==> config.mk <==
export PLATFORM = ihp-sg13g2
export DESIGN_NAME = xfilter_feeder
export DESIGN_NICKNAME = d
export VERILOG_FILES = /design/src/rtl/xfilt_pkg.sv /design/src/rtl/raster_counter.sv /design/src/rtl/xfilter_feeder.sv
export SDC_FILE = /design/constraint.sdc
export NUM_CORES = 1
export LEC_CHECK = 0
export ABC_AREA = 1
export ABC_CLOCK_PERIOD_IN_PS = 1600
export BUFFER_PORTS_ARGS = -buffer_cell sg13g2_buf_2
export CORE_UTILIZATION = 57
export DETAILED_ROUTE_END_ITERATION = 8
export GPL_ROUTABILITY_DRIVEN = 0
export PLACE_DENSITY = 0.77
export SYNTH_ARGS = -nofsm -noshare
export SYNTH_HDL_FRONTEND = slang
export SYNTH_SLANG_ARGS = --single-unit
==> constraint.sdc <==
create_clock -name clk -period 1.6 [get_ports clk]
set_input_delay 0.16 -clock clk [delete_from_list [all_inputs] [get_ports clk]]
set_output_delay 0.16 -clock clk [all_outputs]
set_load 0.03 [all_outputs]
==> src/rtl/xfilt_pkg.sv <==
// ---------------------------------------------------------------
// xfilt_pkg : shared widths and sequencer state encoding for xfilter
// Rev 1.0
// ---------------------------------------------------------------
`default_nettype none

package xfilt_pkg;

  localparam int XFILT_XB = 10;
  localparam int XFILT_YB = 10;
  localparam int XFILT_PB = 8;

  typedef enum logic [2:0] {
    S_IDLE  = 3'd0,
    S_PRIME = 3'd1,
    S_RUN   = 3'd2,
    S_FLUSH = 3'd3,
    S_DONE  = 3'd4
  } state_t;

endpackage

`default_nettype wire

==> src/rtl/raster_counter.sv <==
// ---------------------------------------------------------------
// raster_counter : column/row position with end-of-row/frame flags
// Rev 1.0
// ---------------------------------------------------------------
`default_nettype none

module raster_counter #(
  parameter int XB = 10,
  parameter int YB = 10
) (
  input  logic          clk,
  input  logic          rst,
  input  logic          load,
  input  logic [XB-1:0] width,
  input  logic [YB-1:0] height,
  input  logic          col_inc,
  input  logic          row_adv,
  output logic [XB-1:0] col,
  output logic [YB-1:0] row,
  output logic          end_of_row,
  output logic          end_of_frame
);

  logic [XB-1:0] r_width;
  logic [YB-1:0] r_height;
  logic [XB-1:0] r_col;
  logic [YB-1:0] r_row;

  always_ff @(posedge clk) begin
    if (rst) begin
      r_width  <= '0;
      r_height <= '0;
      r_col    <= '0;
      r_row    <= '0;
    end else if (load) begin
      r_width  <= width;
      r_height <= height;
      r_col    <= '0;
      r_row    <= '0;
    end else if (row_adv) begin
      r_col <= '0;
      r_row <= r_row + YB'(1);
    end else if (col_inc) begin
      r_col <= r_col + XB'(1);
    end
  end

  // Flags compare before the increment, so col never needs to exceed W.
  assign end_of_row   = (r_col == r_width - XB'(1));
  assign end_of_frame = (r_row == r_height - YB'(1));
  assign col          = r_col;
  assign row          = r_row;

endmodule

`default_nettype wire

==> src/rtl/xfilter_feeder.sv <==
// ---------------------------------------------------------------
// xfilter_feeder : raster sequencer driving the 1-2-1 filter input
// Rev 1.0
// ---------------------------------------------------------------
`default_nettype none

module xfilter_feeder
  import xfilt_pkg::*;
#(
  parameter int XB = XFILT_XB,
  parameter int YB = XFILT_YB,
  parameter int PB = XFILT_PB
) (
  input  logic          clk,
  input  logic          rst,
  input  logic          i_start,
  input  logic [XB-1:0] i_width,
  input  logic [YB-1:0] i_height,
  input  logic          s_valid,
  input  logic [PB+1:0] s_pixel,
  output logic          s_ready,
  output logic          o_valid_new_pixel,
  output logic [PB+1:0] o_new_pixel,
  output logic          o_valid_lpos,
  output logic          o_valid_cpos,
  output logic          o_valid_rpos,
  output logic          o_rowM,
  output logic          o_busy,
  output logic          o_done
);

  state_t        r_state;
  logic          r_push;
  logic [PB+1:0] r_pixel;
  logic          r_lpos;
  logic          r_cpos;
  logic          r_rpos;
  logic          r_rowM;
  logic          r_done;

  logic [XB-1:0] w_col;
  logic [YB-1:0] w_row;
  logic          w_end_row;
  logic          w_last_row;
  logic          w_load;
  logic          w_hs;
  logic          w_row_adv;
  logic          w_first;

  assign s_ready   = (r_state == S_PRIME) || (r_state == S_RUN);
  assign o_busy    = s_ready || (r_state == S_FLUSH);
  assign w_hs      = s_valid && s_ready;
  assign w_load    = (r_state == S_IDLE) && i_start;
  assign w_row_adv = (r_state == S_FLUSH) && !w_last_row;
  // The pixel being accepted at col==1 completes the window for column 0.
  assign w_first   = (w_col == XB'(1));

  raster_counter #(
    .XB(XB),
    .YB(YB)
  ) u_cnt (
    .clk         (clk),
    .rst         (rst),
    .load        (w_load),
    .width       (i_width),
    .height      (i_height),
    .col_inc     (w_hs),
    .row_adv     (w_row_adv),
    .col         (w_col),
    .row         (w_row),
    .end_of_row  (w_end_row),
    .end_of_frame(w_last_row)
  );

  always_ff @(posedge clk) begin
    if (rst) begin
      r_state <= S_IDLE;
      r_push  <= 1'b0;
      r_pixel <= '0;
      r_lpos  <= 1'b0;
      r_cpos  <= 1'b0;
      r_rpos  <= 1'b0;
      r_rowM  <= 1'b0;
      r_done  <= 1'b0;
    end else begin
      r_push <= 1'b0;
      r_lpos <= 1'b0;
      r_cpos <= 1'b0;
      r_rpos <= 1'b0;
      r_rowM <= 1'b0;
      r_done <= 1'b0;
      case (r_state)
        S_IDLE: begin
          if (i_start) begin
            if ((i_width < XB'(2)) || (i_height == '0)) r_state <= S_DONE;
            else                                       r_state <= S_PRIME;
          end
        end
        S_PRIME: begin
          if (w_hs) begin
            r_push  <= 1'b1;
            r_pixel <= s_pixel;
            r_state <= S_RUN;
          end
        end
        S_RUN: begin
          if (w_hs) begin
            r_push  <= 1'b1;
            r_pixel <= s_pixel;
            r_lpos  <= w_first;
            r_cpos  <= !w_first;
            r_rowM  <= w_last_row;
            if (w_end_row) r_state <= S_FLUSH;
          end
        end
        S_FLUSH: begin
          r_rpos  <= 1'b1;
          r_rowM  <= w_last_row;
          r_state <= w_last_row ? S_DONE : S_PRIME;
        end
        S_DONE: begin
          r_done  <= 1'b1;
          r_state <= S_IDLE;
        end
        default: r_state <= S_IDLE;
      endcase
    end
  end

  assign o_valid_new_pixel = r_push;
  assign o_new_pixel       = r_pixel;
  assign o_valid_lpos      = r_lpos;
  assign o_valid_cpos      = r_cpos;
  assign o_valid_rpos      = r_rpos;
  assign o_rowM            = r_rowM;
  assign o_done            = r_done;

endmodule

`default_nettype wire

==> ihp-sg13g2_excerpts/config.mk <==
# Excerpt of ihp-sg13g2/config.mk
# The design's config.mk overrides what is set with ?=.
export DONT_USE_CELLS += \
sg13g2_lgcp_1 \
sg13g2_sighold \
sg13g2_slgcp_1 \
sg13g2_dfrbp_2
export IO_PLACER_V ?= Metal2
export IO_PLACER_H ?= Metal3
export MIN_ROUTING_LAYER    ?= Metal2
export MAX_ROUTING_LAYER    ?= Metal5
==> ihp-sg13g2_excerpts/tech.lef <==
# Excerpt of ihp-sg13g2/lef/sg13g2_tech.lef
LAYER Metal1
  TYPE ROUTING ;
  DIRECTION HORIZONTAL ;
  PITCH 0.42 ;
  WIDTH 0.16 ;
END Metal1
LAYER Metal2
  TYPE ROUTING ;
  DIRECTION VERTICAL ;
  PITCH 0.48 ;
  WIDTH 0.20 ;
END Metal2
LAYER Metal3
  TYPE ROUTING ;
  DIRECTION HORIZONTAL ;
  PITCH 0.42 ;
  WIDTH 0.20 ;
END Metal3
LAYER Metal4
  TYPE ROUTING ;
  DIRECTION VERTICAL ;
  PITCH 0.48 ;
  WIDTH 0.20 ;
END Metal4
LAYER Metal5
  TYPE ROUTING ;
  DIRECTION HORIZONTAL ;
  PITCH 0.42 ;
  WIDTH 0.20 ;
END Metal5
# Excerpt of ihp-sg13g2/lef/sg13g2_stdcell.lef
SITE CoreSite
  CLASS CORE ;
  SIZE 0.48 BY 3.78 ;
END CoreSite
==> ihp-sg13g2_excerpts/setRC.tcl <==
# Excerpt of ihp-sg13g2/setRC.tcl
# Resistance in kohm and capacitance in pF, per um of wire. Final timing uses extracted values instead.
set_layer_rc -layer Metal2 -resistance 2.53519E-03 -capacitance 1.69121E-04
set_layer_rc -layer Metal3 -resistance 1.54329E-03 -capacitance 1.82832E-04
set_layer_rc -layer Metal4 -resistance 6.31424E-04 -capacitance 1.66454E-04
set_layer_rc -layer Metal5 -resistance 6.84051E-04 -capacitance 8.57431E-05
set_wire_rc -signal -resistance 2.07259E-03 -capacitance 1.73072E-04
set_wire_rc -clock -resistance 2.48603E-03 -capacitance 1.44812E-04
==> ihp-sg13g2_excerpts/cells.lib <==
/* An excerpt, not the whole library; the values are those that the flow read. It holds, for a
   selection of cell families, the type with the most total area after synthesis (run 1). Some cells
   of the worst setup path after layout (run 1) are included. Delay tables are given for some arcs
   of that path, cut to the rows and columns near its slews and loads. Of an arc's conditions, only
   those that set its delay on the path are kept. Further tables are examples, with their first few
   index points only. Other cells, attributes and tables are omitted. */
/* ihp-sg13g2/lib/sg13g2_stdcell_typ_1p20V_25C.lib */
library (sg13g2_stdcell_typ_1p20V_25C) {
  delay_model : table_lookup;
  capacitive_load_unit (1,pf);
  leakage_power_unit : "1pW";
  time_unit : "1ns";
  voltage_unit : "1V";
  nom_temperature : 25;
  nom_voltage : 1.2;
  operating_conditions (sg13g2_stdcell_typ_1p20V_25C) {
    process : 1;
    temperature : 25;
    voltage : 1.2;
  }
  power_lut_template (POWER_7x7ds1) {
    variable_1 : input_transition_time;
    variable_2 : total_output_net_capacitance;
  }
  lu_table_template (TIMING_DELAY_7x7ds1) {
    variable_1 : input_net_transition;
    variable_2 : total_output_net_capacitance;
  }
  power_lut_template (passive_POWER_7x1ds1) {
    variable_1 : input_transition_time;
  }
  cell (sg13g2_a21oi_1) {
    area : 9.072;
    cell_leakage_power : 114.477;
    pin (Y) {
      direction : "output";
      function : "!((A1*A2)+B1)";
    }
    pin (A1) {
      direction : "input";
      capacitance : 0.00301392;
    }
    pin (A2) {
      direction : "input";
      capacitance : 0.00304949;
    }
    pin (B1) {
      direction : "input";
      capacitance : 0.00287829;
    }
  }
  cell (sg13g2_buf_2) {
    area : 9.072;
    pin (X) {
      direction : "output";
      function : "A";
      timing () {
        related_pin : "A";
        timing_sense : positive_unate;
        timing_type : combinational;
        cell_fall (TIMING_DELAY_7x7ds1) {
          index_1 ("0.0966, 0.174");
          index_2 ("0.001, 0.0468");
          values ( \
            "0.0973287, 0.160149", \
            "0.121182, 0.185907" \
          );
        }
      }
    }
    pin (A) {
      direction : "input";
      capacitance : 0.00261926;
    }
  }
  cell (sg13g2_dfrbpq_1) {
    area : 48.9888;
    cell_leakage_power : 510.516;
    pin (Q) {
      direction : "output";
      function : "IQ";
    }
    pin (CLK) {
      direction : "input";
      capacitance : 0.00276968;
      internal_power () {
        rise_power (passive_POWER_7x1ds1) {
          index_1 ("0.0186, 0.0966");
          values ( \
            "0.0110468, 0.0106605" \
          );
        }
      }
    }
    pin (D) {
      direction : "input";
      capacitance : 0.00141962;
    }
    pin (RESET_B) {
      direction : "input";
      capacitance : 0.00508666;
    }
    ff (IQ,IQN) {
      clear : "RESET_B'";
      clocked_on : "CLK";
      next_state : "D";
    }
  }
  cell (sg13g2_dfrbpq_2) {
    area : 50.8032;
    pin (Q) {
      direction : "output";
      function : "IQ";
      timing () {
        related_pin : "CLK";
        timing_sense : non_unate;
        timing_type : rising_edge;
        cell_fall (TIMING_DELAY_7x7ds1) {
          index_1 ("0.0186, 0.0966, 0.174");
          index_2 ("0.001, 0.0468");
          values ( \
            "0.166796, 0.229169", \
            "0.204373, 0.266674", \
            "0.229688, 0.291984" \
          );
        }
      }
    }
    pin (CLK) {
      direction : "input";
      capacitance : 0.00277906;
    }
    pin (D) {
      direction : "input";
      capacitance : 0.00142328;
    }
    pin (RESET_B) {
      direction : "input";
      capacitance : 0.00513072;
    }
    ff (IQ,IQN) {
      clear : "RESET_B'";
      clocked_on : "CLK";
      next_state : "D";
    }
  }
  cell (sg13g2_inv_1) {
    area : 5.4432;
    cell_leakage_power : 63.0032;
    pin (Y) {
      direction : "output";
      function : "!(A)";
    }
    pin (A) {
      direction : "input";
      capacitance : 0.00286745;
    }
  }
  cell (sg13g2_nand2_1) {
    area : 7.2576;
    cell_leakage_power : 81.2456;
    pin (Y) {
      direction : "output";
      function : "!(A*B)";
      internal_power () {
        related_pin : "B";
        rise_power (POWER_7x7ds1) {
          index_1 ("0.0186, 0.0966, 0.174");
          index_2 ("0.001, 0.0234, 0.039");
          values ( \
            "0.00191815, 0.00206323, 0.00203896", \
            "0.00176814, 0.00192937, 0.00193448", \
            "0.00188254, 0.00186873, 0.00190522" \
          );
        }
      }
    }
    pin (A) {
      direction : "input";
      capacitance : 0.00288593;
    }
    pin (B) {
      direction : "input";
      capacitance : 0.00297812;
    }
  }
  cell (sg13g2_nand2_2) {
    area : 10.8864;
    pin (Y) {
      direction : "output";
      function : "!(A*B)";
      timing () {
        related_pin : "A";
        timing_sense : negative_unate;
        timing_type : combinational;
        cell_rise (TIMING_DELAY_7x7ds1) {
          index_1 ("0.0186, 0.0966");
          index_2 ("0.001, 0.0468");
          values ( \
            "0.0204448, 0.0866931", \
            "0.0389719, 0.129352" \
          );
        }
      }
    }
    pin (A) {
      direction : "input";
      capacitance : 0.00559162;
    }
    pin (B) {
      direction : "input";
      capacitance : 0.00571313;
    }
  }
  cell (sg13g2_nand4_1) {
    area : 10.8864;
    pin (Y) {
      direction : "output";
      function : "!(A*B*C*D)";
      timing () {
        related_pin : "A";
        timing_sense : negative_unate;
        timing_type : combinational;
        cell_fall (TIMING_DELAY_7x7ds1) {
          index_1 ("0.174, 0.3294");
          index_2 ("0.001, 0.0234, 0.039");
          values ( \
            "0.101703, 0.302745, 0.426483", \
            "0.128065, 0.362824, 0.492718" \
          );
        }
      }
    }
    pin (A) {
      direction : "input";
      capacitance : 0.00287103;
    }
    pin (B) {
      direction : "input";
      capacitance : 0.00301034;
    }
    pin (C) {
      direction : "input";
      capacitance : 0.00302907;
    }
    pin (D) {
      direction : "input";
      capacitance : 0.00299934;
    }
  }
  cell (sg13g2_nor2_2) {
    area : 10.8864;
    pin (Y) {
      direction : "output";
      function : "!(A+B)";
      timing () {
        related_pin : "A";
        timing_sense : negative_unate;
        timing_type : combinational;
        cell_rise (TIMING_DELAY_7x7ds1) {
          index_1 ("0.0186, 0.0966, 0.174");
          index_2 ("0.001, 0.0234, 0.039");
          values ( \
            "0.0393946, 0.106203, 0.15156", \
            "0.0627281, 0.136898, 0.183051", \
            "0.0745904, 0.16073, 0.209575" \
          );
        }
      }
    }
    pin (A) {
      direction : "input";
      capacitance : 0.00580332;
    }
    pin (B) {
      direction : "input";
      capacitance : 0.00560432;
    }
  }
  cell (sg13g2_xnor2_1) {
    area : 14.5152;
    cell_leakage_power : 194.767;
    pin (Y) {
      direction : "output";
      function : "!(A^B)";
      timing () {
        related_pin : "B";
        timing_sense : positive_unate;
        timing_type : combinational;
        when : "A";
        cell_fall (TIMING_DELAY_7x7ds1) {
          index_1 ("0.0186, 0.0966");
          index_2 ("0.001, 0.0234");
          values ( \
            "0.0719399, 0.16319", \
            "0.103958, 0.197621" \
          );
        }
      }
    }
    pin (A) {
      direction : "input";
      capacitance : 0.00562179;
    }
    pin (B) {
      direction : "input";
      capacitance : 0.00508831;
    }
  }
}
==> Cells and area after synthesis (run 1), for the excerpt's cell types <==
{ "synth_cell_usage": {"columns": ["cell_type", "n", "total_area_um2"], "rows": [
  ["dfrbpq_1", 59, 2890.3],
  ["nand2_1", 73, 529.8],
  ["a21oi_1", 44, 399.2],
  ["xnor2_1", 23, 333.8],
  ["inv_1", 61, 332.0],
  ["nand2_2", 5, 54.4],
  ["nand4_1", 4, 43.5],
  ["nor2_2", 1, 10.9],
  ["other types (14)", 142, 1275.5],
  ["total", 412, 5869.6]
]} }

==> Slew, load and delay along the final worst setup path (run 1) <==
With extracted wires. A load is pins plus wire; the timer also models wire resistance, so a delay can differ from the table's value at that load.
{ "layout_path_start": {"path_type": "reg2reg", "launch_clk_at_ns": 0.3262} }
{ "layout_arcs": {"columns": ["cell_type", "arc", "edge_in_out", "wire_delay_in_ns", "input_slew_ns", "output_load_pF", "arc_delay_ns", "out_arrival_ns"], "rows": [
  ["dfrbpq_2", "CLK to Q", "rise to fall", 0.0000, 0.0302, 0.0136, 0.1894, 0.5156],
  ["nor2_2", "A to Y", "fall to rise", 0.0002, 0.0340, 0.0068, 0.0616, 0.5774],
  ["nand3_1", "B to Y", "rise to fall", 0.0000, 0.0479, 0.0109, 0.1243, 0.7018],
  ["nor3_2", "C to Y", "fall to rise", 0.0001, 0.1122, 0.0232, 0.1772, 0.8791],
  ["nand4_1", "A to Y", "rise to fall", 0.0005, 0.1818, 0.0048, 0.1370, 1.0166],
  ["buf_2", "A to X", "fall to fall", 0.0001, 0.1109, 0.0191, 0.1265, 1.1432],
  ["xnor2_1", "B to Y", "fall to fall", 0.0002, 0.0432, 0.0143, 0.1367, 1.2801],
  ["nor2_2", "A to Y", "fall to rise", 0.0003, 0.1070, 0.0096, 0.0932, 1.3736],
  ["nand2_2", "B to Y", "rise to fall", 0.0001, 0.0627, 0.0093, 0.0664, 1.4402],
  ["nand2_2", "A to Y", "fall to rise", 0.0001, 0.0471, 0.0310, 0.0762, 1.5164],
  ["nand2_2", "A to Y", "rise to fall", 0.0004, 0.0792, 0.0278, 0.1118, 1.6287],
  ["buf_8", "A to X", "fall to fall", 0.0005, 0.1066, 0.0327, 0.1147, 1.7440],
  ["nor3_2", "C to Y", "fall to rise", 0.0001, 0.0299, 0.0038, 0.0625, 1.8065]
]} }
{ "layout_capture": {"arrival_ns": 1.8065, "required_ns": 1.8003, "path_slack_ns": -0.0063} }

==> results of run 1 <==
==> stage by stage <==
stage          util [%]  power (mW)  area, um^2  cells
3_3_place_gp       69.2        3.67        6860    536
4_1_cts            75.0        4.97        7430    568
6_report           77.7        5.08        7700    576
5_1_grt            77.7        5.35        7700    576
2_1_floorplan         -        3.34        6290    470
3_5_place_dp       69.2        3.72        6860    536
==> flip-flops by register name, indices dropped and copies added (netlist names) <==
register,flops
o_rowM,1
r_state,3
o_done,1
o_valid_new_pixel,1
u_cnt.row,10
u_cnt.r_height,10
u_cnt.col,10
o_valid_cpos,1
o_new_pixel,10
u_cnt.r_width,10
o_valid_rpos,1
o_valid_lpos,1
==> placed cells by master, fill, tap and decap left out <==
| master | synthesis | routed |
|---|---|---|
| a21oi_2 | 0 | 5 |
| nor3_1 | 17 | 8 |
| nand3_1 | 15 | 15 |
| xnor2_1 | 23 | 23 |
| dlygate4sd3_1 | 0 | 6 |
| nand2b_1 | 2 | 2 |
| buf_8 | 1 | 20 |
| nor2_2 | 1 | 5 |
| nor2_1 | 41 | 37 |
| and3_1 | 1 | 1 |
| inv_2 | 1 | 4 |
| nor3_2 | 3 | 12 |
| dfrbpq_1 | 59 | 56 |
| tiehi | 1 | 59 |
| a21oi_1 | 44 | 39 |
| nor2b_2 | 0 | 1 |
| nor4_1 | 8 | 8 |
| nor2b_1 | 3 | 2 |
| nand4_1 | 4 | 4 |
| nand2_2 | 5 | 19 |
| buf_2 | 0 | 56 |
| nand2_1 | 73 | 59 |
| buf_4 | 0 | 1 |
| dfrbpq_2 | 0 | 3 |
| buf_1 | 9 | 28 |
| xor2_1 | 5 | 5 |
| o21ai_1 | 35 | 35 |
| inv_1 | 61 | 63 |
==> power by group through the flow <==
stage	logic, mW	clock network (mW)	registers, mW
5_1_grt	1.61	1.28	2.47
6_report	1.45	1.18	2.45
3_5_place_dp	1.26	0	2.46
4_1_cts	1.32	1.20	2.44
3_3_place_gp	1.21	0	2.45
2_1_floorplan	0.826	0	2.52
==> critical path: cells and delay by family (launching register included) <==
family,cells,cell delay (ns)
buf+inv,2,0.24
simple gates,9,0.91
xor+xnor,1,0.14
flops,1,0.19
==> final cells by class <==
cell class / instances / area share, %
multi-input cells: 280 / 35.1
tie cells: 59 / 5.56
clock inverters: 5 / 0.354
inverters: 62 / 4.48
repair buffers: 94 / 11.7
flip-flops and latches: 59 / 37.6
clock buffers: 17 / 5.09
==> per-layer routing <==
metal	routed length, um	vias up	track usage [%]	part of all wire, %
Metal2	6330	1334	23.4	55
Metal5	38	-	0	0.33
Metal3	4600	85	12.5	40
Metal1	-	1640	-	-
Metal4	499	6	0.127	4.4
==> logic make-up after synthesis <==
family          Yosys count
compound gates           79
flops                    59
buf+inv                  72
other cells               1
xor+xnor                 28
simple gates            173
==> worst paths after layout <==
| kind | startpoint | end | slack [ns] | depth (start not counted) |
|---|---|---|---|---|
| max reg2reg | u_cnt.r_height[1] | u_cnt.col[4] | -0.006 | 12 |
| max | u_cnt.r_height[1] | u_cnt.col[4] | -0.006 | 12 |
| min | s_pixel[9] | o_new_pixel[9] | 0.04 | 3 |
| min reg2reg | o_new_pixel[9] | o_new_pixel[9] | 0.29 | 2 |
==> repair_timing <==
action                                  4_1_cts  5_1_grt
pin swaps                                     4       16
hold buffers                                  5        1
endpoints found under the hold margin         5        1
setup buffers                                 5        7
endpoints found under the setup margin       19       23
resized for setup                             6       41
==> flow_summary.toml, run 1 <==
[cells_and_area]
syn2layout_area_growth_pct = 31.1
multi_input_area_um2 = 2710
insertedDiodeCount = 0
layout-drive-gt1-share_pct = 21.9
fill_cells = 460
regArea_um2 = 2900
nets = 607

[setup_path]
crit_type = "reg -> reg"
crit_arrival_ns = 1.81
crit_chain = "nor2_2 > nand3_1 > nor3_2 > nand4_1 > buf_2 > xnor2_1 > nor2_2 > nand2_2 > nand2_2 > nand2_2 > buf_8 > nor3_2"
cpMaxStageDelayCell = "dfrbpq_2"
endpoint_kind = "flop"
worst_path_largest_cell_delay_ns = 0.19
required_ns = 1.80
worstSetupStartpointType = "flop"
crit_top_cell = "nand2_2"
path_max_fanout = 5

[clock_tree]
cts_made_buffers = 17
cts-root-buf = "buf_4"
cts_tree = "built"
cts_sinks = 59
clk_path_buf_depth = 2
h-tree-depth = 4
clk_pin_slew_ns = 0.03
clock_latency_ns = 0.33

[sta]
fin_crit_ns = 1.61
drv_fanout = 1
report.final.slew_viol_count = 0
setup_violations = 2
fin_ws_ns = -0.00628
tightest_slew_ns = 0.247
max_slew_margin_pct = 90.2
whs_ns = 0.0386
finalHoldViolCount = 0
fmax_mhz = 623
finalCritPeriodShare_pct = 100
finClkSkew_ns = 0.00387
rsz0062_at_grt = "yes"
tns_ns = -0.0121

[global_routing]
grt_pass1_vias = 2975
grt_pass1_wl_um = 17800
antenna_found_initial = 0
grt-ovfl-total = 0
grtUsageTotal_pct = 8.70
grt_max_degree = 17

[power]
pwr-share-comb_pct = 28.5
p_switching_mw = 1.41
clock_power_share_pct = 23.2
swShare_pct = 27.9
p_int_mw = 3.66
vdd_drop_max_mv = 5.81
p_leak_nw = 178
p_seq_share_pct = 48.3
power.density_nw_per_um2 = 660

[min_path]
hp-class = "in -> reg"

[synth]
ys_seq_area_share_pct = 49.2
syn-instance-count = 412
ys_types = 22
yosys.area_share.simple_pct = 24.2
synth_top_area_share_pct = 49.2
synth_comb_area_leader = "simple AND/OR/NAND/NOR gates"
synth.area.top_cells = "dfrbpq_1, nand2_1, a21oi_1, xnor2_1, inv_1"
synth_top_cell_by_area = "dfrbpq_1"
yosysMostFrequentCell = "nand2_1"
synth_compound_area_share_pct = 12.2
synth-seq-cells = 59
synthTopCellsByCount = "nand2_1, inv_1, dfrbpq_1, a21oi_1, nor2_1"
syn_area_um2 = 5870
ys_warn_count = 1
synthXorXnorAreaFrac_pct = 6.92
synthMuxAreaShare_pct = 0
ys.flop_type = "dfrbpq_1"
avgSynthCellArea_um2 = 14.2

[routing]
wl_per_cell_um = 19.9
finalWirelength_um = 11500
drt_iter0_markers = 211
vias_per_cell = 5.32
drcViolationCount = 0
num_vias = 3065
antenna_left = 0
firstDrtPassIters = 4

[placement]
dpl.hpwl_um = 8400
post-place-ws_ns = -0.0633
portBuffers = 51

[die]
core_um2 = 9910
ios = 52
start_util_pct = 59.2
die_x_um = 136
num_rows = 26
die-area_um2 = 18600
die_h_um = 136
n_tap_cell = 0

[status]
violations = "fanout limit, setup timing"
status = "complete, but fails checks"

[job]
maxCapViolations = 0
No activity file was read; power rests on OpenSTA's default activity.
==> run 2, diff against run 1 <==
--- a/config.mk
+++ b/config.mk
@@ -8,7 +8,9 @@
 export ABC_AREA = 1
 export ABC_CLOCK_PERIOD_IN_PS = 1600
 export BUFFER_PORTS_ARGS = -buffer_cell sg13g2_buf_2
-export CORE_UTILIZATION = 57
+export CELL_PAD_IN_SITES_DETAIL_PLACEMENT = 1
+export CELL_PAD_IN_SITES_GLOBAL_PLACEMENT = 2
+export CORE_UTILIZATION = 36
 export DETAILED_ROUTE_END_ITERATION = 8
 export GPL_ROUTABILITY_DRIVEN = 0
 export PLACE_DENSITY = 0.77
==> run 2 against run 1 <==
Against the previous run:
- final cell count increased by 0.17%
- clock power barely moved
- combinational power barely moved
- the flow finishes with violations (fanout limit)
==> flow_summary.toml, run 2 (same netlist as run 1, synthesis figures left out) <==
[setup_path]
r2r_setup_slack_ns = 0.07
required_ns = 1.81
worstSetupStartpointType = "flop"
crit_family = "simple AND/OR/NAND/NOR gates"
crit_type = "reg -> reg"
worst_path_largest_cell_delay_ns = 0.19
crit_arrival_ns = 1.74
crit_chain = "inv_2 > nand3_1 > nor3_2 > nand3_1 > nand2_1 > buf_1 > nand3_1 > nor2b_1 > nand2_2 > nand2_2 > buf_8 > nor2b_2 > nor2_2 > nor2_1"
cpMaxStageDelayCell = "dfrbpq_1"
endpoint_kind = "flop"
cp.buffers_inverters = 3
path_max_fanout = 7
crit_top_cell = "nand3_1"

[routing]
firstDrtPassIters = 4
drcViolationCount = 0
antenna_left = 0
drt_iter0_markers = 130
finalWirelength_um = 12100
vias_per_cell = 5.05
num_vias = 2915
wl_per_cell_um = 21.0

[clock_tree]
clk_path_buf_depth = 2
cts-root-buf = "buf_4"
clock_latency_ns = 0.33
cts_tree = "built"
h-tree-depth = 4
clk_pin_slew_ns = 0.03
cts_sinks = 59
cts_made_buffers = 17

[placement]
post-place-ws_ns = -0.00989
portBuffers = 51
dpl.hpwl_um = 9470

[sta]
tightest_slew_ns = 0.257
setup_violations = 0
max_slew_margin_pct = 89.7
fmax_mhz = 652
finClkSkew_ns = 0.00396
finalHoldViolCount = 0
rsz0062_at_grt = "yes"
fin_crit_ns = 1.53
finalCritPeriodShare_pct = 95.9
fin_ws_ns = 0.0659
report.final.slew_viol_count = 0
drv_fanout = 1

[cells_and_area]
utilization_pct = 48.4
final_cell_mix = "inv_1, nand2_1, tiehi"
insertedDiodeCount = 0
layout-drive-gt1-share_pct = 22.0
syn2layout_area_growth_pct = 30.9
nets = 608

[global_routing]
grt_pass1_vias = 3141
grtUsageTotal_pct = 6.51
grt_max_degree = 17
antenna_found_initial = 0
grt_pass1_wl_um = 19500
grt-ovfl-total = 0

[die]
num_rows = 33
start_util_pct = 37.0
die_h_um = 163
die-area_um2 = 26500
n_tap_cell = 0
ios = 52
die_x_um = 163
core_um2 = 15900

[power]
vdd_drop_max_mv = 12.9
power.density_nw_per_um2 = 664
p_leak_nw = 488

[job]
maxCapViolations = 0

[status]
violations = "fanout limit"
status = "complete, but fails checks"

[min_path]
hp-class = "in -> reg"
run 2: final cells by class:
class / instances / area (um^2)
Fill cell: 1176 / 8190
Sequential cell: 59 / 2900
Multi-Input combinational cell: 280 / 2690
Timing Repair Buffer: 95 / 902
Tie cell: 59 / 428
Clock buffer: 17 / 392
Inverter: 62 / 345
Clock inverter: 5 / 27.2
run 2: layer usage:
layer	track usage [%]	wire, um	up-vias
Metal4	0	89	0
Metal1	-	-	1643
Metal2	17.3	7310	1259
Metal3	9.59	4740	13
Metal5	0	0	-
run 2: power by group:
part	internal, mW	switching, mW
clock network	0.760	0.444
registers	2.34	0.108
logic	0.553	0.891
run 2: through the flow:
step	total power [mW]	hold WS [ns]	setup TNS [ns]	instances	cell area (um^2)
2_1_floorplan	3.34	0.260	0	470	6290
3_3_place_gp	3.72	0.275	0	539	6880
3_5_place_dp	3.76	0.283	-0.00989	539	6880
4_1_cts	5.04	0.00483	0	567	7400
5_1_grt	5.42	0.00202	-2.05	577	7680
6_report	5.10	0.0167	0	577	7680
run 2: worst paths after layout:
path	depth (start not counted)	from	end
max	14	u_cnt.r_height[2]	u_cnt.row[1]
min	3	i_width[1]	u_cnt.r_width[1]
max reg2reg	14	u_cnt.r_height[2]	u_cnt.row[1]
min reg2reg	2	o_new_pixel[0]	o_new_pixel[0]
run 2: tightest hold or removal path: stages:
cell     delay (ns)
buf_2          0.06
inv_1          0.03
a21oi_1        0.05
run 2: repair_timing:
action	in CTS	in global routing
cloned	0	0
setup buffers	4	9
gates resized for setup	6	42
pin swaps	4	14
endpoints found under the hold margin	2	1
setup endpoints to repair	2	30
hold buffers	2	1
==> run 3, diff against run 2 <==
--- a/config.mk
+++ b/config.mk
@@ -6,14 +6,13 @@
 export NUM_CORES = 1
 export LEC_CHECK = 0
 export ABC_AREA = 1
-export ABC_CLOCK_PERIOD_IN_PS = 1600
 export BUFFER_PORTS_ARGS = -buffer_cell sg13g2_buf_2
 export CELL_PAD_IN_SITES_DETAIL_PLACEMENT = 1
 export CELL_PAD_IN_SITES_GLOBAL_PLACEMENT = 2
-export CORE_UTILIZATION = 36
+export CORE_UTILIZATION = 39
 export DETAILED_ROUTE_END_ITERATION = 8
 export GPL_ROUTABILITY_DRIVEN = 0
-export PLACE_DENSITY = 0.77
+export PLACE_DENSITY = 0.83
 export SYNTH_ARGS = -nofsm -noshare
 export SYNTH_HDL_FRONTEND = slang
 export SYNTH_SLANG_ARGS = --single-unit
==> constraint.sdc (replaced) <==
create_clock -name clk -period 1.9 [get_ports clk]
set_input_delay 0.19 -clock clk [delete_from_list [all_inputs] [get_ports clk]]
set_output_delay 0.19 -clock clk [all_outputs]
set_load 0.03 [all_outputs]
==> run 3 against run 2 <==
Against the previous run:
- the flow still finishes with violations (fanout limit)
- final cell count fell by 3.1%
- setup slack improved by 0.11 ns
- die area fell by 6.1%
- global-route usage rose by 0.55 points
- flip-flop and latch count did not move
- total power fell by 18%
- combinational power fell by 24%
- non-clock buffer count fell by 18
- sequential share of layout area rose by 1.9 points
- via count fell by 0.65%
- largest cell class unchanged
==> flow_summary.toml, run 3 (same netlist as run 1, synthesis figures left out) <==
[status]
status = "complete, but fails checks"
violations = "fanout limit"

[setup_path]
endpoint_kind = "flop"
cpMaxStageDelayCell = "nand4_1"
r2r_cells = 12
worstSetupStartpoint = "u_cnt.r_height[0]"
crit_type = "reg -> reg"
r2r_setup_slack_ns = 0.18
worst-path-stages = 12
r2r_end = "u_cnt.col[1]"
crit_end = "u_cnt.col[1]"
crit_family = "simple AND/OR/NAND/NOR gates"
crit_top_cell = "nand2_2"
required_ns = 2.10
worst_path_largest_cell_delay_ns = 0.22
crit_arrival_ns = 1.92
worstSetupStartpointType = "flop"
r2r-start = "u_cnt.r_height[0]"
cp.buffers_inverters = 2
crit_chain = "nor2_2 > nand3_1 > nor3_2 > nand4_1 > buf_1 > nand3_1 > nor2b_1 > nand2_2 > nand2_2 > nand2_2 > buf_4 > nor3_1"
path_max_fanout = 8

[min_path]
whs_path_depth = 2
hp-class = "in -> reg"

[cells_and_area]
insertedDiodeCount = 0
syn2layout_area_growth_pct = 24.5
layout_commonest_cell = "nand2_1"
nets = 590
layout-drive-gt1-share_pct = 14.8
final_cell_mix = "nand2_1, inv_1, tiehi"

[global_routing]
grt_pass1_vias = 3014
grtUsageTotal_pct = 7.06
antenna_found_initial = 0
grt-ovfl-total = 0
grt_max_degree = 17
grt_pass1_wl_um = 19400

[routing]
wl_per_cell_um = 21.5
vias_per_cell = 5.18
finalWirelength_um = 12000
firstDrtPassIters = 6
drt_iter0_markers = 120
antenna_left = 0
drcViolationCount = 0
num_vias = 2896

[power]
power.density_nw_per_um2 = 572
power_mw = 4.18
p_leak_nw = 447
vdd_drop_max_mv = 11.4

[sta]
fin_crit_ns = 1.72
finClkSkew_ns = 0.00287
tightest_slew_ns = 0.283
tns_ns = 0
rsz0062_at_grt = "no"
report.final.slew_viol_count = 0
finalHoldViolCount = 0
max_slew_margin_pct = 88.7
fmax_mhz = 581
drv_fanout = 1
setup_violations = 0
finalCritPeriodShare_pct = 90.5

[die]
start_util_pct = 39.6
die_x_um = 158
core_um2 = 14800
ios = 52
num_rows = 32
die_h_um = 158
die-area_um2 = 24900
n_tap_cell = 0

[clock_tree]
cts-root-buf = "buf_4"
h-tree-depth = 4
cts_tree = "built"
clk_pin_slew_ns = 0.03
clk_path_buf_depth = 2
cts_made_buffers = 17
clock_latency_ns = 0.34
cts_sinks = 59

[job]
maxCapViolations = 0

[placement]
dpl.hpwl_um = 9490
portBuffers = 51
run 3: changes by cell type in the layout (fill, tap and decap cells not counted), moves of 3 or more:
cell	previous run	this run
nor2_2	9	1
inv_2	4	1
nor2_1	33	41
nand2_2	15	5
nand2_1	63	73
buf_2	58	52
nor3_1	7	17
buf_8	20	16
buf_1	28	22
nor3_2	13	3
run 3: layout make-up:
class,count,area [um^2]
Clock inverter,5,27.2
Fill cell,1068,7500
Sequential cell,59,2890
Timing Repair Buffer,77,677
Clock buffer,17,392
Multi-Input combinational cell,280,2540
Tie cell,59,428
Inverter,62,345
run 3: through the flow:
stage	cells	setup slack (ns)	hold slack [ns]	utilization, %	area (um^2)
floorplan	470	0.451	0.266	-	6290
global placement	531	0.121	0.275	46.0	6810
detailed placement	531	0.0669	0.279	46.0	6810
CTS	553	0.0460	0.0135	48.8	7230
global route	559	0.00183	0.00913	49.3	7300
finish	559	0.180	0.0241	49.3	7300
run 3: worst min path at each step:
| stage | from | endpoint | slack, ns |
|---|---|---|---|
| 6_report | rst | o_valid_new_pixel | 0.02 |
| 5_1_grt | i_height[5] | u_cnt.r_height[5] | 0.009 |
| 4_1_cts | rst | o_valid_new_pixel | 0.01 |
| 3_5_place_dp | o_new_pixel[9] | o_new_pixel[9] | 0.28 |
| 3_3_place_gp | o_new_pixel[7] | o_new_pixel[7] | 0.27 |
| 2_1_floorplan | r_state[1] | o_done | 0.27 |
run 3: timing repair:
action	CTS	global route
hold endpoints to repair	0	1
setup endpoints to repair	0	18
setup buffers	0	5
gates resized for setup	0	7
hold buffers	0	1
run 3: power by group:
| part | total [mW] | switching [mW] | internal, mW |
|---|---|---|---|
| Sequential | 2.06 | 0.0898 | 1.97 |
| Clock | 1.02 | 0.381 | 0.642 |
| Combinational | 1.09 | 0.698 | 0.395 |
| Total | 4.18 | 1.17 | 3.01 |
run 3: worst register-to-register path: stages (launching register included):
cell and delay (ns):
dfrbpq_1 0.20, nor2_2 0.09, nand3_1 0.14, nor3_2 0.20
nand4_1 0.22, buf_1 0.12, nand3_1 0.04, nor2b_1 0.12
nand2_2 0.09, nand2_2 0.10, nand2_2 0.08, buf_4 0.11
nor3_1 0.09
run 3: layer usage:
metal,vias up,global-route usage [%],wire length [um]
Metal1,1605,-,-
Metal2,1263,19.2,7180
Metal3,26,9.90,4670
Metal4,2,0.202,180
Metal5,-,0,2
